## src/rtl/lim_dec_countdown.sv

```systemverilog
// ---------------------------------------------------------------------------
// lim_dec_countdown
//
// Cascaded modulo-L down-counter for an mm:ss countdown timer. There are four
// 4-bit digits {d3,d2,d1,d0}. A digit that borrows at 0 wraps to its own limit
// Lx. An internal prescaler produces one decrement tick every TICK_DIV clocks
// while running.
//
// Optional feature, selected by the macro COUNTDOWN_AUTORELOAD_EN:
//   When the count reaches 0 on a tick, the last loaded (clamped) value is
//   reloaded on the same edge and the timer keeps running. tc_pulse still
//   fires and done never asserts. If the reload value is 0, the timer stops
//   in DONE as it does without the macro.
//
// Parameters:
//   TICK_DIV  clk cycles per decrement tick (>= 2)
//   L0..L3    per-digit limit, each in 1..15
//
// Ports:
//   clk         system clock, rising edge
//   reset       synchronous, active-high reset
//   load        1-cycle pulse: load clamped load_val, enter IDLE
//   load_val    {d3,d2,d1,d0} value to load
//   start_stop  1-cycle pulse: start / pause / resume / acknowledge
//   count       current {d3,d2,d1,d0}
//   running     1 while in RUN
//   done        1 while in DONE
//   tc_pulse    1-cycle pulse on the edge where a tick brings count to 0
// ---------------------------------------------------------------------------
module lim_dec_countdown #(
    parameter int unsigned TICK_DIV = 100_000_000,
    parameter logic [3:0]  L0       = 4'd9,
    parameter logic [3:0]  L1       = 4'd5,
    parameter logic [3:0]  L2       = 4'd9,
    parameter logic [3:0]  L3       = 4'd5
) (
    input  logic        clk,
    input  logic        reset,
    input  logic        load,
    input  logic [15:0] load_val,
    input  logic        start_stop,
    output logic [15:0] count,
    output logic        running,
    output logic        done,
    output logic        tc_pulse
);

    localparam int unsigned   PW         = $clog2(TICK_DIV);
    localparam logic [PW-1:0] PRESC_LAST = PW'(TICK_DIV - 1);
    localparam logic [15:0]   LIM_V      = {L3, L2, L1, L0};

    typedef enum logic [1:0] {
        ST_IDLE,
        ST_RUN,
        ST_PAUSE,
        ST_DONE
    } state_t;

    state_t        state_q, state_d;
    logic [15:0]   count_q, count_d;
    logic [PW-1:0] presc_q, presc_d;
    logic          tc_q, tc_d;
    logic          running_q, running_d;
    logic          done_q, done_d;
`ifdef COUNTDOWN_AUTORELOAD_EN
    logic [15:0]   reload_q, reload_d;
`endif

    logic [15:0]   clamp_val;
    logic [15:0]   dec_val;
    logic          tick;

    // Per-digit clamp and decrement. A digit sees a borrow-in exactly when
    // every lower digit is zero, so each borrow is computed directly from the
    // lower bits rather than rippled through a chain.
    genvar gi;
    generate
        for (gi = 0; gi < 4; gi++) begin : g_digit
            localparam logic [15:0] LOW_MASK = 16'((32'd1 << (gi * 4)) - 32'd1);
            logic [3:0] lim;
            logic [3:0] dig;
            logic [3:0] ld;
            logic       borrow_in;

            assign lim       = LIM_V[gi*4 +: 4];
            assign dig       = count_q[gi*4 +: 4];
            assign ld        = load_val[gi*4 +: 4];
            assign borrow_in = ((count_q & LOW_MASK) == 16'd0);

            assign clamp_val[gi*4 +: 4] = (ld > lim) ? lim : ld;
            assign dec_val[gi*4 +: 4]   = !borrow_in    ? dig :
                                          (dig == 4'd0) ? lim :
                                                          dig - 4'd1;
        end
    endgenerate

    assign tick = (state_q == ST_RUN) && (presc_q == PRESC_LAST);

    always_comb begin
        state_d  = state_q;
        count_d  = count_q;
        presc_d  = presc_q;
        tc_d     = 1'b0;
`ifdef COUNTDOWN_AUTORELOAD_EN
        reload_d = reload_q;
`endif

        if (load) begin
            // load takes priority over start_stop in every state
            count_d  = clamp_val;
            presc_d  = '0;
            state_d  = ST_IDLE;
`ifdef COUNTDOWN_AUTORELOAD_EN
            reload_d = clamp_val;
`endif
        end else begin
            unique case (state_q)
                ST_IDLE: begin
                    if (start_stop && (count_q != 16'd0)) begin
                        state_d = ST_RUN;
                    end
                end
                ST_RUN: begin
                    if (tick) begin
                        presc_d = '0;
                        count_d = dec_val;
                        if (dec_val == 16'd0) begin
                            tc_d = 1'b1;
`ifdef COUNTDOWN_AUTORELOAD_EN
                            if (reload_q != 16'd0) begin
                                count_d = reload_q;
                                if (start_stop) begin
                                    state_d = ST_PAUSE;
                                end
                            end else begin
                                state_d = ST_DONE;
                            end
`else
                            // terminal count swallows a coincident start_stop
                            state_d = ST_DONE;
`endif
                        end else if (start_stop) begin
                            state_d = ST_PAUSE;
                        end
                    end else begin
                        presc_d = presc_q + 1'b1;
                        if (start_stop) begin
                            state_d = ST_PAUSE;
                        end
                    end
                end
                ST_PAUSE: begin
                    if (start_stop) begin
                        state_d = ST_RUN;
                    end
                end
                ST_DONE: begin
                    if (start_stop) begin
                        state_d = ST_IDLE;
                    end
                end
                default: begin
                    state_d = ST_IDLE;
                end
            endcase
        end

        // status flags are registered copies of the next state
        running_d = (state_d == ST_RUN);
        done_d    = (state_d == ST_DONE);
    end

    always_ff @(posedge clk) begin
        if (reset) begin
            state_q   <= ST_IDLE;
            count_q   <= '0;
            presc_q   <= '0;
            tc_q      <= 1'b0;
            running_q <= 1'b0;
            done_q    <= 1'b0;
`ifdef COUNTDOWN_AUTORELOAD_EN
            reload_q  <= '0;
`endif
        end else begin
            state_q   <= state_d;
            count_q   <= count_d;
            presc_q   <= presc_d;
            tc_q      <= tc_d;
            running_q <= running_d;
            done_q    <= done_d;
`ifdef COUNTDOWN_AUTORELOAD_EN
            reload_q  <= reload_d;
`endif
        end
    end

    assign count    = count_q;
    assign running  = running_q;
    assign done     = done_q;
    assign tc_pulse = tc_q;

endmodule

```

## config.mk

```make
export PLATFORM = asap7
export DESIGN_NAME = lim_dec_countdown
export DESIGN_NICKNAME = d
export VERILOG_FILES = /design/src/rtl/lim_dec_countdown.sv
export SDC_FILE = /design/constraint.sdc
export NUM_CORES = 1
export LEC_CHECK = 0
export BUFFER_PORTS_ARGS = -buffer_cell BUFx2_ASAP7_75t_R
export CAP_MARGIN = 20
export CORE_AREA = 1 1 9.6 9.8
export CORNER = TC
export CTS_BUF_LIST = BUFx2_ASAP7_75t_R
export DETAILED_ROUTE_END_ITERATION = 8
export DIE_AREA = 0 0 10.6 10.8
export PLACE_DENSITY = 0.79
export SETUP_SLACK_MARGIN = 2.0
export SLEW_MARGIN = 20
export SYNTH_ARGS = -nofsm -noshare
export SYNTH_HDL_FRONTEND = slang
export SYNTH_SLANG_ARGS = --single-unit
```

## constraint.sdc

```tcl
# times in ps, capacitances in fF
create_clock -name clk -period 680 [get_ports clk]
set_input_delay 34 -clock clk [delete_from_list [all_inputs] [get_ports clk]]
set_output_delay 34 -clock clk [all_outputs]
set_load 2 [all_outputs]
```

## asap7_excerpts/config.mk

```make
# From asap7/config.mk (excerpt)
# The design's config.mk overrides what is set with ?=.
export DONT_USE_CELLS          = *x1p*_ASAP7* *xp*_ASAP7*
export DONT_USE_CELLS          += SDF* ICG*
export IO_PLACER_H             ?= M4
export IO_PLACER_V             ?= M5
export PLACE_DENSITY ?= 0.60
export MIN_ROUTING_LAYER       ?= M2
export MIN_CLK_ROUTING_LAYER   ?= M4
export MAX_ROUTING_LAYER       ?= M7
```

## asap7_excerpts/tech.lef

```lef
# From asap7/lef/asap7_tech_1x_201209.lef (excerpt)
LAYER M2
  TYPE ROUTING ;
  DIRECTION HORIZONTAL ;
  WIDTH 0.018 ;
  PITCH 0.045 0.036 ;
END M2
LAYER M3
  TYPE ROUTING ;
  DIRECTION VERTICAL ;
  PITCH 0.036 ;
  WIDTH 0.018 ;
END M3
LAYER M4
  TYPE ROUTING ;
  DIRECTION HORIZONTAL ;
  PITCH 0.048 ;
  WIDTH 0.024 ;
END M4
LAYER M5
  TYPE ROUTING ;
  DIRECTION VERTICAL ;
  PITCH 0.048 ;
  WIDTH 0.024 ;
END M5
LAYER M6
  TYPE ROUTING ;
  DIRECTION HORIZONTAL ;
  PITCH 0.064 ;
  WIDTH 0.032 ;
END M6
LAYER M7
  TYPE ROUTING ;
  DIRECTION VERTICAL ;
  PITCH 0.064 ;
  WIDTH 0.032 ;
  TYPE ROUTING ;
  DIRECTION VERTICAL ;
END M7
# From asap7/lef/asap7sc7p5t_28_R_1x_220121a.lef (excerpt)
SITE asap7sc7p5t
  CLASS CORE ;
  SIZE 0.054 BY 0.270 ;
END asap7sc7p5t
```

## asap7_excerpts/setRC.tcl

```tcl
# From asap7/setRC.tcl (excerpt)
# kohm/um and fF/um, for estimates until the routed wires are extracted.
set_layer_rc -layer M2 -resistance 4.62311E-02 -capacitance 1.84542E-01
set_layer_rc -layer M3 -resistance 3.63251E-02 -capacitance 1.53955E-01
set_layer_rc -layer M4 -resistance 2.03083E-02 -capacitance 1.89434E-01
set_layer_rc -layer M5 -resistance 1.93005E-02 -capacitance 1.71593E-01
set_layer_rc -layer M6 -resistance 1.18619E-02 -capacitance 1.76146E-01
set_layer_rc -layer M7 -resistance 1.25311E-02 -capacitance 1.47030E-01
set_wire_rc -signal -resistance 3.23151E-02 -capacitance 1.73323E-01
set_wire_rc -clock -resistance 5.13971E-02 -capacitance 1.44549E-01
```

## asap7_excerpts/cells.lib

```liberty
/* Parts of the Liberty data used for synthesis and timing (excerpt, values as in the source).
   Cells: for some kinds of gate, the type with the most total area after synthesis of run 1. Some
   cells of the worst setup path after synthesis of run 1 are included. Delay tables are given for
   some arcs of that path, cut to the rows and columns near its slews and loads. Units and nominal
   conditions, the same in each file, are given once. Other cells, attributes and tables are
   omitted. */
/* asap7/lib/NLDM/asap7sc7p5t_INVBUF_RVT_TT_nldm_220122.lib.gz */
library (asap7sc7p5t_INVBUF_RVT_TT_nldm_211120) {
  delay_model : table_lookup;
  capacitive_load_unit (1,ff);
  leakage_power_unit : "1pW";
  time_unit : "1ps";
  voltage_unit : "1V";
  nom_temperature : 25;
  nom_voltage : 0.7;
  operating_conditions (PVT_0P7V_25C) {
    process : 1;
    temperature : 25;
    voltage : 0.7;
  }
  lu_table_template (delay_template_7x7_x1) {
    variable_1 : input_net_transition;
    variable_2 : total_output_net_capacitance;
  }
  cell (BUFx6f_ASAP7_75t_R) {
    area : 0.1458;
    pin (Y) {
      direction : output;
      function : "A";
      timing () {
        related_pin : "A";
        timing_sense : positive_unate;
        timing_type : combinational;
        cell_fall (delay_template_7x7_x1) {
          index_1 ("20, 40, 80");
          index_2 ("2.88, 5.76, 11.52");
          values ( \
            "21.2604, 23.4789, 27.2467", \
            "27.2737, 29.6023, 33.501", \
            "35.5785, 38.1133, 42.1747" \
          );
        }
      }
    }
    pin (A) {
      direction : input;
      capacitance : 1.20287;
    }
  }
  cell (INVx4_ASAP7_75t_R) {
    area : 0.08748;
    pin (Y) {
      direction : output;
      function : "!A";
      timing () {
        related_pin : "A";
        timing_sense : negative_unate;
        timing_type : combinational;
        cell_rise (delay_template_7x7_x1) {
          index_1 ("20, 40");
          index_2 ("2.88, 5.76");
          values ( \
            "11.1416, 14.9496", \
            "14.9641, 20.2065" \
          );
        }
      }
    }
    pin (A) {
      direction : input;
      capacitance : 2.33645;
    }
  }
}
/* asap7/lib/NLDM/asap7sc7p5t_OA_RVT_TT_nldm_211120.lib.gz */
library (asap7sc7p5t_OA_RVT_TT_nldm_211120) {
  lu_table_template (delay_template_7x7_x1) {
    variable_1 : input_net_transition;
    variable_2 : total_output_net_capacitance;
  }
  cell (OA211x2_ASAP7_75t_R) {
    area : 0.11664;
    pin (Y) {
      direction : output;
      function : "(A1 * B * C) + (A2 * B * C)";
      timing () {
        related_pin : "A1";
        timing_sense : positive_unate;
        timing_type : combinational;
        cell_rise (delay_template_7x7_x1) {
          index_1 ("10, 20, 40");
          index_2 ("1.44, 2.88");
          values ( \
            "27.4444, 31.5952", \
            "30.5091, 34.6449", \
            "36.2462, 40.3988" \
          );
        }
      }
    }
    pin (A1) {
      direction : input;
      capacitance : 0.488092;
    }
    pin (A2) {
      direction : input;
      capacitance : 0.516908;
    }
    pin (B) {
      direction : input;
      capacitance : 0.393812;
    }
    pin (C) {
      direction : input;
      capacitance : 0.404454;
    }
  }
}
/* asap7/lib/NLDM/asap7sc7p5t_SEQ_RVT_TT_nldm_220123.lib */
library (asap7sc7p5t_SEQ_RVT_TT_nldm_220123) {
  lu_table_template (delay_template_7x7) {
    variable_1 : input_net_transition;
    variable_2 : total_output_net_capacitance;
  }
  cell (DFFHQNx1_ASAP7_75t_R) {
    area : 0.2916;
    leakage_power () {
      value : 229.737;
    }
    pin (QN) {
      direction : output;
      function : "IQN";
      timing () {
        related_pin : "CLK";
        timing_sense : non_unate;
        timing_type : rising_edge;
        cell_fall (delay_template_7x7) {
          index_1 ("5, 10");
          index_2 ("0.72, 1.44");
          values ( \
            "45.3965, 50.6291", \
            "47.1353, 52.3665" \
          );
        }
      }
    }
    pin (CLK) {
      direction : input;
      capacitance : 0.474736;
    }
    pin (D) {
      direction : input;
      capacitance : 0.558822;
    }
    ff (IQN,IQNN) {
      clocked_on : "CLK";
      next_state : "!D";
    }
  }
}
/* asap7/lib/NLDM/asap7sc7p5t_SIMPLE_RVT_TT_nldm_211120.lib.gz */
library (asap7sc7p5t_SIMPLE_RVT_TT_nldm_211120) {
  lu_table_template (delay_template_7x7_x1) {
    variable_1 : input_net_transition;
    variable_2 : total_output_net_capacitance;
  }
  cell (AND3x1_ASAP7_75t_R) {
    area : 0.08748;
    leakage_power () {
      value : 100.76;
    }
    pin (Y) {
      direction : output;
      function : "(A * B * C)";
    }
    pin (A) {
      direction : input;
      capacitance : 0.589755;
    }
    pin (B) {
      direction : input;
      capacitance : 0.553015;
    }
    pin (C) {
      direction : input;
      capacitance : 0.55229;
    }
  }
  cell (NAND2x1_ASAP7_75t_R) {
    area : 0.08748;
    leakage_power () {
      value : 91.2355;
    }
    pin (Y) {
      direction : output;
      function : "(!A) + (!B)";
    }
    pin (A) {
      direction : input;
      capacitance : 0.990183;
    }
    pin (B) {
      direction : input;
      capacitance : 0.990331;
    }
  }
  cell (OR3x1_ASAP7_75t_R) {
    area : 0.08748;
    leakage_power () {
      value : 98.7865;
    }
    pin (Y) {
      direction : output;
      function : "(A) + (B) + (C)";
    }
    pin (A) {
      direction : input;
      capacitance : 0.591509;
    }
    pin (B) {
      direction : input;
      capacitance : 0.553062;
    }
    pin (C) {
      direction : input;
      capacitance : 0.553348;
    }
  }
  cell (OR4x1_ASAP7_75t_R) {
    area : 0.10206;
    pin (Y) {
      direction : output;
      function : "(A) + (B) + (C) + (D)";
      timing () {
        related_pin : "A";
        timing_sense : positive_unate;
        timing_type : combinational;
        cell_fall (delay_template_7x7_x1) {
          index_1 ("5, 10, 20, 40");
          index_2 ("0.72, 1.44, 2.88");
          values ( \
            "31.7586, 35.8419, 42.4204", \
            "32.5444, 36.6141, 43.2247", \
            "34.8746, 38.9533, 45.5377", \
            "40.6072, 44.657, 51.1899" \
          );
        }
      }
      timing () {
        related_pin : "D";
        timing_sense : positive_unate;
        timing_type : combinational;
        cell_fall (delay_template_7x7_x1) {
          index_1 ("5, 10, 20");
          index_2 ("0.72, 1.44, 2.88");
          values ( \
            "36.674, 40.7448, 47.3437", \
            "37.6846, 41.7428, 48.3407", \
            "39.549, 43.6281, 50.2253" \
          );
        }
      }
    }
    pin (A) {
      direction : input;
      capacitance : 0.596175;
    }
    pin (B) {
      direction : input;
      capacitance : 0.551855;
    }
    pin (C) {
      direction : input;
      capacitance : 0.547777;
    }
    pin (D) {
      direction : input;
      capacitance : 0.567232;
    }
  }
  cell (OR5x2_ASAP7_75t_R) {
    area : 0.13122;
    pin (Y) {
      direction : output;
      function : "(A) + (B) + (C) + (D) + (E)";
      timing () {
        related_pin : "A";
        timing_sense : positive_unate;
        timing_type : combinational;
        cell_fall (delay_template_7x7_x1) {
          index_1 ("10, 20, 40");
          index_2 ("2.88, 5.76, 11.52");
          values ( \
            "53.2976, 61.4027, 74.4318", \
            "55.2729, 63.3991, 76.363", \
            "60.1742, 68.3048, 81.2342" \
          );
        }
      }
    }
    pin (A) {
      direction : input;
      capacitance : 0.517105;
    }
    pin (B) {
      direction : input;
      capacitance : 0.469478;
    }
    pin (C) {
      direction : input;
      capacitance : 0.467634;
    }
    pin (D) {
      direction : input;
      capacitance : 0.469152;
    }
    pin (E) {
      direction : input;
      capacitance : 0.506193;
    }
  }
}
```

== Cells and area after synthesis of run 1, for the excerpt's cell types ==
{| class="wikitable"
|+ Instances and area
! cell !! number !! total area (um^2)
|-
| DFFHQNx1 || 48 || 13.997
|-
| OR3x1 || 32 || 2.799
|-
| AND3x1 || 24 || 2.100
|-
| NAND2x1 || 23 || 2.012
|-
| OR4x1 || 14 || 1.429
|-
| OA211x2 || 6 || 0.700
|-
| BUFx6f || 1 || 0.146
|-
| OR5x2 || 1 || 0.131
|-
| INVx4 || 1 || 0.087
|-
| types not in the excerpt (25) || 186 || 17.846
|-
| all cells || 336 || 41.247
|}

== Worst setup path after synthesis of run 1, arc by arc ==
Ideal clock, no wire load.

* Kind: reg-to-reg
* Clock arrival at the launching flip-flop: 0.0 ps

{| class="wikitable"
|+ Arcs
! cell !! timing arc !! transitions !! input transition (ps) !! load capacitance (fF) !! cell delay (ps)
|-
| DFFHQNx1 || CLK->QN || rise->fall || 0.0 || 1.20 || 47.2
|-
| BUFx6f || A->Y || fall->fall || 22.9 || 4.88 || 23.7
|-
| OR4x1 || A->Y || fall->fall || 10.5 || 0.57 || 31.8
|-
| OR4x1 || D->Y || fall->fall || 13.1 || 1.51 || 42.7
|-
| OR4x1 || C->Y || fall->fall || 19.7 || 3.52 || 52.1
|-
| OR5x2 || A->Y || fall->fall || 32.8 || 4.27 || 62.3
|-
| INVx4 || A->Y || fall->rise || 30.7 || 1.04 || 10.3
|-
| OA211x2 || A1->Y || rise->rise || 10.8 || 0.56 || 25.2
|}

* Arrival: 295.2 ps
* Data required time: 659.9 ps
* Setup slack: 364.7 ps

==> results of run 1 <==
worst paths after layout:
path              end  depth (start not counted)   startpoint
min          count[5]                          4  load_val[5]
max reg2reg   running                          6   presc_q[2]
max           running                          6   presc_q[2]
min reg2reg  count[7]                          1     count[7]
critical path, cell delays in order (launching register included):
cell      delay (ps)
DFFHQNx1          81
OR4x1             44
OR4x1             44
OR4x1             58
OR5x2             66
INVx4             11
OA211x2           25
flip-flops by register name, summed over array words and instances (netlist names):
| signal | cells |
|---|---|
| presc_q | 27 |
| count | 16 |
| state_q | 2 |
| done | 1 |
| running | 1 |
| tc_pulse | 1 |
cell families after synthesis:
group,count (synthesis),synth area share
xor gates and xnor gates,8,0.0311
DFF,48,0.339
buffers and inverters,53,0.0728
AOI/OAI and AO/OA,62,0.180
and+or+nand+nor,165,0.377
Yosys cell counts (all sizes together):
cell type  count
AND4          15
DFFHQN        48
BUF           18
OA21           6
OR2           15
AO21          13
OR4           14
XOR2           8
OR5           12
AOI221         1
INV           35
AO221          3
NOR3           2
AOI21          8
AND3          24
NAND2         23
OR3           32
AND2          13
OA31           1
OAI21          9
AO32           4
NOR2          10
AOI211         4
OA211          6
AO22           4
OAI22          2
AOI22          1
AND5           5
power by group:
part           internal (uW)  total [uW]  switching [uW]
Clock                   8.22        34.3            26.1
Combinational           14.0        29.9            15.9
Sequential              85.8        89.7            3.98
Total                    108         154            45.9
routing by layer:
metal  track usage  up-vias  share of wire
M1               -     1271              -
M2           0.217     1749           0.40
M3           0.175      173           0.48
M4          0.0242       26          0.089
M5          0.0193        0          0.023
M6               0        0              0
M7               0        -              0
cell type report:
cell class                      count  area share
Multi-Input combinational cell    235       0.539
Sequential cell                    48       0.311
Timing Repair Buffer               39      0.0632
Tap cell                           64      0.0415
Inverter                           35      0.0353
Clock buffer                        5     0.00810
Clock inverter                      1     0.00162
through the flow:
| stage | hold WS, ps | area, um^2 |
|---|---|---|
| 2_1_floorplan | 55.0 | 41.2 |
| 3_3_place_gp | 58.9 | 44.5 |
| 3_5_place_dp | 59.2 | 44.5 |
| 4_1_cts | 7.97 | 45.0 |
| 5_1_grt | 7.05 | 45.0 |
| 6_report | 8.40 | 45.0 |
timing repair:
item                                   in CTS  in global routing
setup buffers                               0                  0
endpoints found under the hold margin       1                  0
hold buffers                                1                  0
==> results.md, run 1 <==
* Cell area after synthesis at just over 40 um^2
* Final setup slack of the worst path at around 340 ps
* CTS tree: done
* Top area cells in the synthesized netlist: DFFHQNx1 (34%), OR3x1 (6.8%), AND3x1 (5.1%)
* Top-level I/O count at 39
* Top cell type by total area after synthesis: DFFHQNx1
* Clock latency reported for the late side of the worst-skew pair at between 50 and 60 ps
* Clock Skew at roughly 5.6 ps
* Ant. Diodes at 0
* Inst Count DP at 420
* Global-route wire length before repair at between 1000 and 1500 um
* # H-tree levels at 2
* Critical Path Fanout Max at 7
* Share of the clock period used by the worst path after layout at 0.499
* Number of filler cells placed in the layout at around 450
* Post-synthesis area per instance at roughly 0.12 um^2
* Die height at 10.8 um
* Pre-CTS setup slack at between 300 and 400 ps
* Pin count of the biggest net entering global routing at 22
* Post-Synthesis Cells at 336
* Buffers on Ports at 38
* Slew Limit Fails at 0
* Via Count at roughly 3200
* Overall die area at around 110 um^2
* Number of warnings printed during yosys synthesis at 1
* Mean routed wirelength per cell at 1.92 um
* Final Hold Fails at 0
* Final setup violation count at 0
* Achievable Freq at just under 3000 MHz
* Share of layout cells above drive strength 1 at 0.267
* Final sum of negative setup slack at 0 ps
* Post-Syn Nets at 356
* Relative max-transition margin at 0.586
* PD cells at 3420 mW/mm^2
* Vias in the first global route at 2949
* Sequential cell area fraction in the yosys report at 0.339
* Total clock buffers created by CTS at 5
* CTS-repair resized insts at 0
* Violation count after the first detailed-routing iteration at approximately 130
* Area of the placeable core at 73.7 um^2
* M4 WL at about 73 um
* CP Data Required Time at about 730 ps
* Number of buffers between clock root and the deepest sink at 2
* Area of combinational cells with multiple inputs at ~24 um^2
* Aggregate global-route resource usage at 0.0896
* Post-layout utilization of the core at 0.610
* Total global routing overflow at 0
* Critical path startpoint category: flop
* Final weighted congestion in routability-driven placement at between 0.5 and 0.6
* Worst setup path category: reg -> reg
* Number of flip-flops and latches in the synthesized netlist at 48
* Effective utilization at floorplan at 0.560
* Worst ir drop on vdd at about 0.00098 V
* Number of sinks on the clock net at 48
* Cell at the root of the clock tree: BUFx2
* Number of distinct library cells after synthesis at 34
* Area delta synth->final at 9.05%
* Minimum clock period at about 340 ps
* Outcome: complete, no violations
* Horiz. Die Dim at 10.6 um
* Overall Power at approximately 150 uW
* Critical path data arrival time at about 390 ps
* Static power due to leakage at 0.0374 uW
* Wl on M2 at approximately 330 um
* Routed Antenna Nets at 0
* Leading cell types in the layout, fill and taps excluded: DFFHQNx1 (48), BUFx2 (44), INVx1 (33)
* Routed wire length on M3 at 394 um
* Post-route DRC violation count at 0
* Count of non-filler cells in the finished layout at around 430
* Worst hold path class: in -> reg
* Setup slack on the worst flop-to-flop path at around 340 ps
* Total Routed Length at ~820 um
* Kind of end point of the critical path: flop
* Sequential Area at 14.0 um^2
* Number of maximum-capacitance constraint violations at 0
* Site Rows at 32
* Number of iterations in the first detailed-routing pass at 4
* Share of the synthesized area in the top cell type at 0.339
* Most common cell after layout, fill and taps aside: DFFHQNx1
* Post-detailed-route via-to-cell ratio at 7.54
* Layout net count at roughly 380
* Detailed placement HPWL at ~610 um
* Slew of the pin with the lowest slew margin at approximately 130 ps
* Unrepaired setup endpoints after global routing: no
* Worst-path clk slew at 43 ps
(Power assumes the default switching activity.)
==> run 2: changes to the inputs <==
CORE_AREA = 1 1 9.9 10.1   (was 1 1 9.6 9.8)
DIE_AREA = 0 0 10.9 11.1   (was 0 0 10.6 10.8)
PLACE_DENSITY = 0.78   (was 0.79)
clock period = 310 ps   (was 680 ps; I/O delays follow)
==> results.md, run 2 (same netlist as run 1, synthesis figures left out) <==
* Outcome: complete, no violations
* Leading cell types in the layout, fill and taps excluded: BUFx2 (56), DFFHQNx1 (48), BUFx3 (39)
* Area of combinational cells with multiple inputs at roughly 24 um^2
* PD cells at approximately 7000 mW/mm^2
* Ant. Diodes at 0
* Critical path data arrival time at 354 ps
* Most common cell after layout, fill and taps aside: BUFx2
* Area delta synth->final at 19.9%
* Count of non-filler cells in the finished layout at between 400 and 500
* Family of cells with the greatest summed delay on the critical path: simple AND/OR/NAND/NOR gates
* Sequential Area at 14.0 um^2
* Slew Limit Fails at 0
* Final Hold Fails at 0
* Clock latency reported for the late side of the worst-skew pair at about 57 ps
* Unrepaired setup endpoints after global routing: yes
* Most repeated library cell on the critical path: OR4x1
* Final sum of negative setup slack at 0 ps
* Critical Path Fanout Max at 5
* Inst Count DP at 460
* Vias in the first global route at around 3100
* Final setup violation count at 0
* Global-route wire length before repair at about 1400 um
* Ordered list of cells on the worst path: OR4x1, OR4x1, OR4x1, OR5x2, INVx4, OA211x2
* Achievable Freq at 3240 MHz
* Detailed placement HPWL at 654 um
* Number of sinks on the clock net at 48
* Number of buffers between clock root and the deepest sink at 2
* Total Routed Length at ~850 um
* Total global routing overflow at 0
* Share of the clock period used by the worst path after layout at 0.996
* Final setup slack of the worst path at between 1 and 1.5 ps
* Site Rows at 33
* Layout net count at 435
* Pre-CTS setup slack at between 5 and 6 ps
* Share of layout cells above drive strength 1 at 0.361
* CTS tree: done
* Static power due to leakage at 0.0457 uW
* Post-detailed-route via-to-cell ratio at just under 7
* Number of flip-flops in the largest register at 27
* Violation count after the first detailed-routing iteration at slightly above 80
* CP Data Required Time at 355 ps
* Mean routed wirelength per cell at approximately 1.8 um
* Routed Antenna Nets at 0
* Buffers on Ports at 38
* Number of filler cells placed in the layout at between 400 and 500
* M4 WL at roughly 56 um
* Die height at roughly 11 um
* Worst hold slack at ~2.4 ps
* Delay of the slowest cell on the worst path at 72 ps
* Final weighted congestion in routability-driven placement at 0.570
* Via Count at 3340
* # H-tree levels at 2
* Number of cells on the worst reg-to-reg path at 6
* Worst setup path category: reg -> reg
* Post-route DRC violation count at 0
* Overall die area at between 100 and 150 um^2
* Cell at the root of the clock tree: BUFx2
* Pin count of the biggest net entering global routing at 17
* Wl on M2 at 340 um
* Worst hold path class: in -> reg
* Minimum clock period at about 300 ps
* Slew of the pin with the lowest slew margin at between 100 and 150 ps
* Routed wire length on M3 at around 430 um
* Hold path depth at 4
* Worst ir drop on vdd at just under 0.002 V
* Horiz. Die Dim at between 10 and 15 um
* Relative max-transition margin at 0.653
* Top-level I/O count at 39
* Total clock buffers created by CTS at 5
* Critical path startpoint category: flop
* Number of iterations in the first detailed-routing pass at 4
* Clock Skew at about 6.5 ps
* Largest register by flop count: presc_q
* Effective utilization at floorplan at 0.523
* Worst-path clk slew at between 40 and 50 ps
* Area of the placeable core at 78.9 um^2
* Aggregate global-route resource usage at 0.0857
* Cell with the biggest individual delay on the critical path: DFFHQNx1
* Overall Power at roughly 340 uW
* Kind of end point of the critical path: flop
* Cell count along the critical path at 6
* Number of maximum-capacitance constraint violations at 0
* Sum of buffers and inverters on the critical path at 1
==> run 2: cell types whose count changed in the layout (fill, tap and decap cells not counted) <==
| cell | change |
|---|---|
| OR5x1 | -1 |
| OR5x2 | +1 |
| INVx2 | +2 |
| BUFx2 | +12 |
| AND2x4 | +1 |
| BUFx3 | +39 |
| AND2x2 | -1 |
| INVx3 | -1 |
==> run 2: layout make-up <==
type	instances	area share
Inverter	35	0.0321
Timing Repair Buffer	90	0.144
Clock buffer	5	0.00737
Sequential cell	48	0.283
Clock inverter	2	0.00236
Multi-Input combinational cell	235	0.492
Tap cell	66	0.0389
==> run 2: repair_timing <==
item | 4_1_cts | 5_1_grt
pin swaps | 0 | 2
hold endpoints to repair | 7 | 1
resized for setup | 0 | 2
endpoints found under the setup margin | 1 | 7
setup buffers | 0 | 1
hold buffers | 12 | 1
==> run 2: path summary, 6_finish.rpt <==
check	startpoint	endpoint	slack, ps
worst min-delay path	load_val[13]	count[13]	2
worst max register to register	presc_q[2]	running	1
worst max-delay path	presc_q[2]	running	1
worst min register to register	count[7]	count[7]	60
==> run 2: stage by stage <==
stage                     area [um^2]  utilization
final                            49.4        0.627
after global routing             49.4        0.627
after CTS                        49.2        0.624
after detailed placement         47.9        0.606
after global placement           47.9        0.606
after floorplan                  41.2            -
==> run 2: worst register-to-register path, stage by stage, from the launching register on <==
cell,delay (ps)
DFFHQNx1,72
OR4x1,41
OR4x1,44
OR4x1,43
OR5x2,61
INVx4,11
OA211x2,26
==> run 2: per-layer routing <==
| layer | up-vias | GRT usage | part of all wire |
|---|---|---|---|
| M7 | - | 0 | 0 |
| M6 | 0 | 0 | 0 |
| M5 | 0 | 0.0212 | 0.031 |
| M4 | 29 | 0.0154 | 0.066 |
| M3 | 176 | 0.180 | 0.50 |
| M2 | 1761 | 0.197 | 0.40 |
| M1 | 1374 | - | - |
==> run 2: power by group <==
group          internal, uW  switching [uW]  leakage, uW  total [uW]
Combinational          36.6            39.5       0.0347        76.1
Sequential              188            5.77       0.0106         194
Clock                  18.3            56.6     0.000443        74.9
Total                   243             102       0.0457         345
==> run 3: changes to the inputs <==
BUFFER_PORTS_ARGS = -buffer_cell BUFx3_ASAP7_75t_R   (was -buffer_cell BUFx2_ASAP7_75t_R)
==> results.md, run 3 (same netlist as run 1, synthesis figures left out) <==
* Outcome: complete, no violations
* Number of cells on the worst reg-to-reg path at 6
* Routed Antenna Nets at 0
* Count of non-filler cells in the finished layout at roughly 480
* Share of the clock period used by the worst path after layout at 0.988
* Slew Limit Fails at 0
* Setup slack on the worst flop-to-flop path at ~3.8 ps
* Source of the worst register-to-register timing path: presc_q[2]
* Mean routed wirelength per cell at between 1.5 and 2 um
* Cell count along the critical path at 6
* M4 Usage GRT at 0.0181
* Area delta synth->final at 20.3%
* Number of maximum-capacitance constraint violations at 0
* Most repeated library cell on the critical path: OR4x1
* Final weighted congestion in routability-driven placement at roughly 0.57
* M4 WL at 66 um
* Reg2reg end: running
* Worst-path clk slew at ~42 ps
* Worst hold slack at 1.44 ps
* Violation count after the first detailed-routing iteration at between 90 and 100
* Post-layout utilization of the core at 0.629
* Area of the placeable core at between 70 and 80 um^2
* Worst ir drop on vdd at between 0.0015 and 0.002 V
* Final Hold Fails at 0
* Family of cells with the greatest summed delay on the critical path: simple AND/OR/NAND/NOR gates
* Horiz. Die Dim at 10.9 um
* Die height at around 11 um
* Endpoint of the worst setup timing path: running
* Post-layout instance area at 49.6 um^2
* Routed wire length on M3 at about 420 um
* Share of layout cells above drive strength 1 at 0.355
* Critical path startpoint category: flop
* Ordered list of cells on the worst path: OR4x1, OR4x1, OR4x1, OR5x2, INVx4, OA211x2
* Global-route wire length before repair at between 1000 and 1500 um
* Most common cell after layout, fill and taps aside: BUFx3
* Most crowded layer after global routing: M2
* M3 GRT Util at 0.181
* Critical path data arrival time at around 350 ps
* Largest register by flop count: presc_q
* Final setup violation count at 0
* Crit. Startpoint: presc_q[2]
* Worst setup path category: reg -> reg
* Critical Path Fanout Max at 5
* Top-level I/O count at 39
* Achievable Freq at between 3000 and 4000 MHz
* Leading cell types in the layout, fill and taps excluded: BUFx3 (74), DFFHQNx1 (48), INVx1 (33)
* Unrepaired setup endpoints after global routing: yes
* Kind of end point of the critical path: flop
* Buffers on Ports at 38
* CTS tree: done
* Cell area reported after detailed placement at 48.1 um^2
* Number of buffers between clock root and the deepest sink at 2
* Effective utilization at floorplan at 0.523
* Cell with the biggest individual delay on the critical path: DFFHQNx1
* PD cells at 7060 mW/mm^2
* Minimum clock period at ~300 ps
* Slew of the pin with the lowest slew margin at roughly 110 ps
* Via Count at approximately 3400
* Ant. Diodes at 0
* Total global routing overflow at 0
* Overall Power at ~350 uW
* # H-tree levels at 2
* Post-route DRC violation count at 0
* Aggregate global-route resource usage at 0.0854
* Total clock buffers created by CTS at 5
* Wl on M2 at 323 um
* Delay of the slowest cell on the worst path at around 72 ps
* Clock latency reported for the late side of the worst-skew pair at about 58 ps
* Layout net count at approximately 430
* Overall die area at 121 um^2
* Total Routed Length at approximately 840 um
* Clock Skew at around 6.3 ps
* CP Data Required Time at 358 ps
* Relative max-transition margin at 0.657
* Pin count of the biggest net entering global routing at 22
* Number of sinks on the clock net at 48
* Worst hold path class: in -> reg
* Static power due to leakage at roughly 0.047 uW
* Sum of buffers and inverters on the critical path at 1
* Site Rows at 33
* Detailed placement HPWL at roughly 640 um
* Routing usage on M2 at 0.189
* Number of iterations in the first detailed-routing pass at 4
* Cell at the root of the clock tree: BUFx2
* Number of flip-flops in the largest register at 27
* Inst Count DP at approximately 460
* Vias in the first global route at between 3000 and 4000
* Post-detailed-route via-to-cell ratio at 7.09
-- run 3: cell count changes in the layout (fill, tap and decap cells not counted) --
cell    before  now
BUFx2       56   17
BUFx3       39   74
INVx4        1    2
INVx2        3    2
AND2x4       1    0
AND2x2      12   13
-- run 3: worst register-to-register path, stage by stage, from the launching register on --
cell	delay [ps]
DFFHQNx1	72
OR4x1	40
OR4x1	44
OR4x1	43
OR5x2	61
INVx4	11
OA211x2	26
-- run 3: where the power goes --
part           total (uW)  leakage [uW]  switching, uW  internal (uW)
sequential            194        0.0106           5.65            188
clock                77.7      0.000495           58.6           19.1
combinational        78.9        0.0357           39.8           39.0
total                 350        0.0468            104            246
-- run 3: layout make-up --
cell class | instances | area (um^2)
fillers | 427 | 29.3
multi-input cells | 235 | 24.3
flip-flops and latches | 48 | 14.0
repair buffers | 86 | 7.35
well taps | 66 | 1.92
inverters | 35 | 1.59
clock buffers | 5 | 0.365
clock inverters | 2 | 0.146
-- run 3: worst min path at each step --
| stage | end | depth (start not counted) | from | slack, ps |
|---|---|---|---|---|
| 6_report | count[5] | 4 | load_val[6] | 1 |
| 5_1_grt | count[5] | 4 | load_val[6] | 0.9 |
| 4_1_cts | count[5] | 4 | load_val[6] | 0.4 |
| 3_5_place_dp | state_q[1] | 2 | reset | 42 |
| 3_3_place_gp | state_q[1] | 2 | reset | 41 |
| 2_1_floorplan | presc_q[17] | 2 | load | 36 |
-- run 3: per-stage QoR --
| stage | TNS (ps) | setup WS, ps |
|---|---|---|
| final | 0 | 3.75 |
| after global routing | -4.01 | -4.01 |
| after CTS | 0 | 4.13 |
| after detailed placement | 0 | 7.23 |
| after global placement | 0 | 8.95 |
| after floorplan | -1.39 | -1.39 |
-- run 3: routing by layer --
| metal | share of wire | up-vias |
|---|---|---|
| M2 | 0.38 | 1791 |
| M4 | 0.079 | 30 |
| M7 | 0 | - |
| M1 | - | 1366 |
| M5 | 0.033 | 0 |
| M3 | 0.50 | 196 |
| M6 | 0 | 0 |
-- run 3: repair_timing --
action | in CTS | in global routing
hold buffers | 12 | 0
setup buffers | 0 | 1
setup endpoints to repair | 0 | 4
endpoints found under the hold margin | 12 | 0
resized for setup | 0 | 1
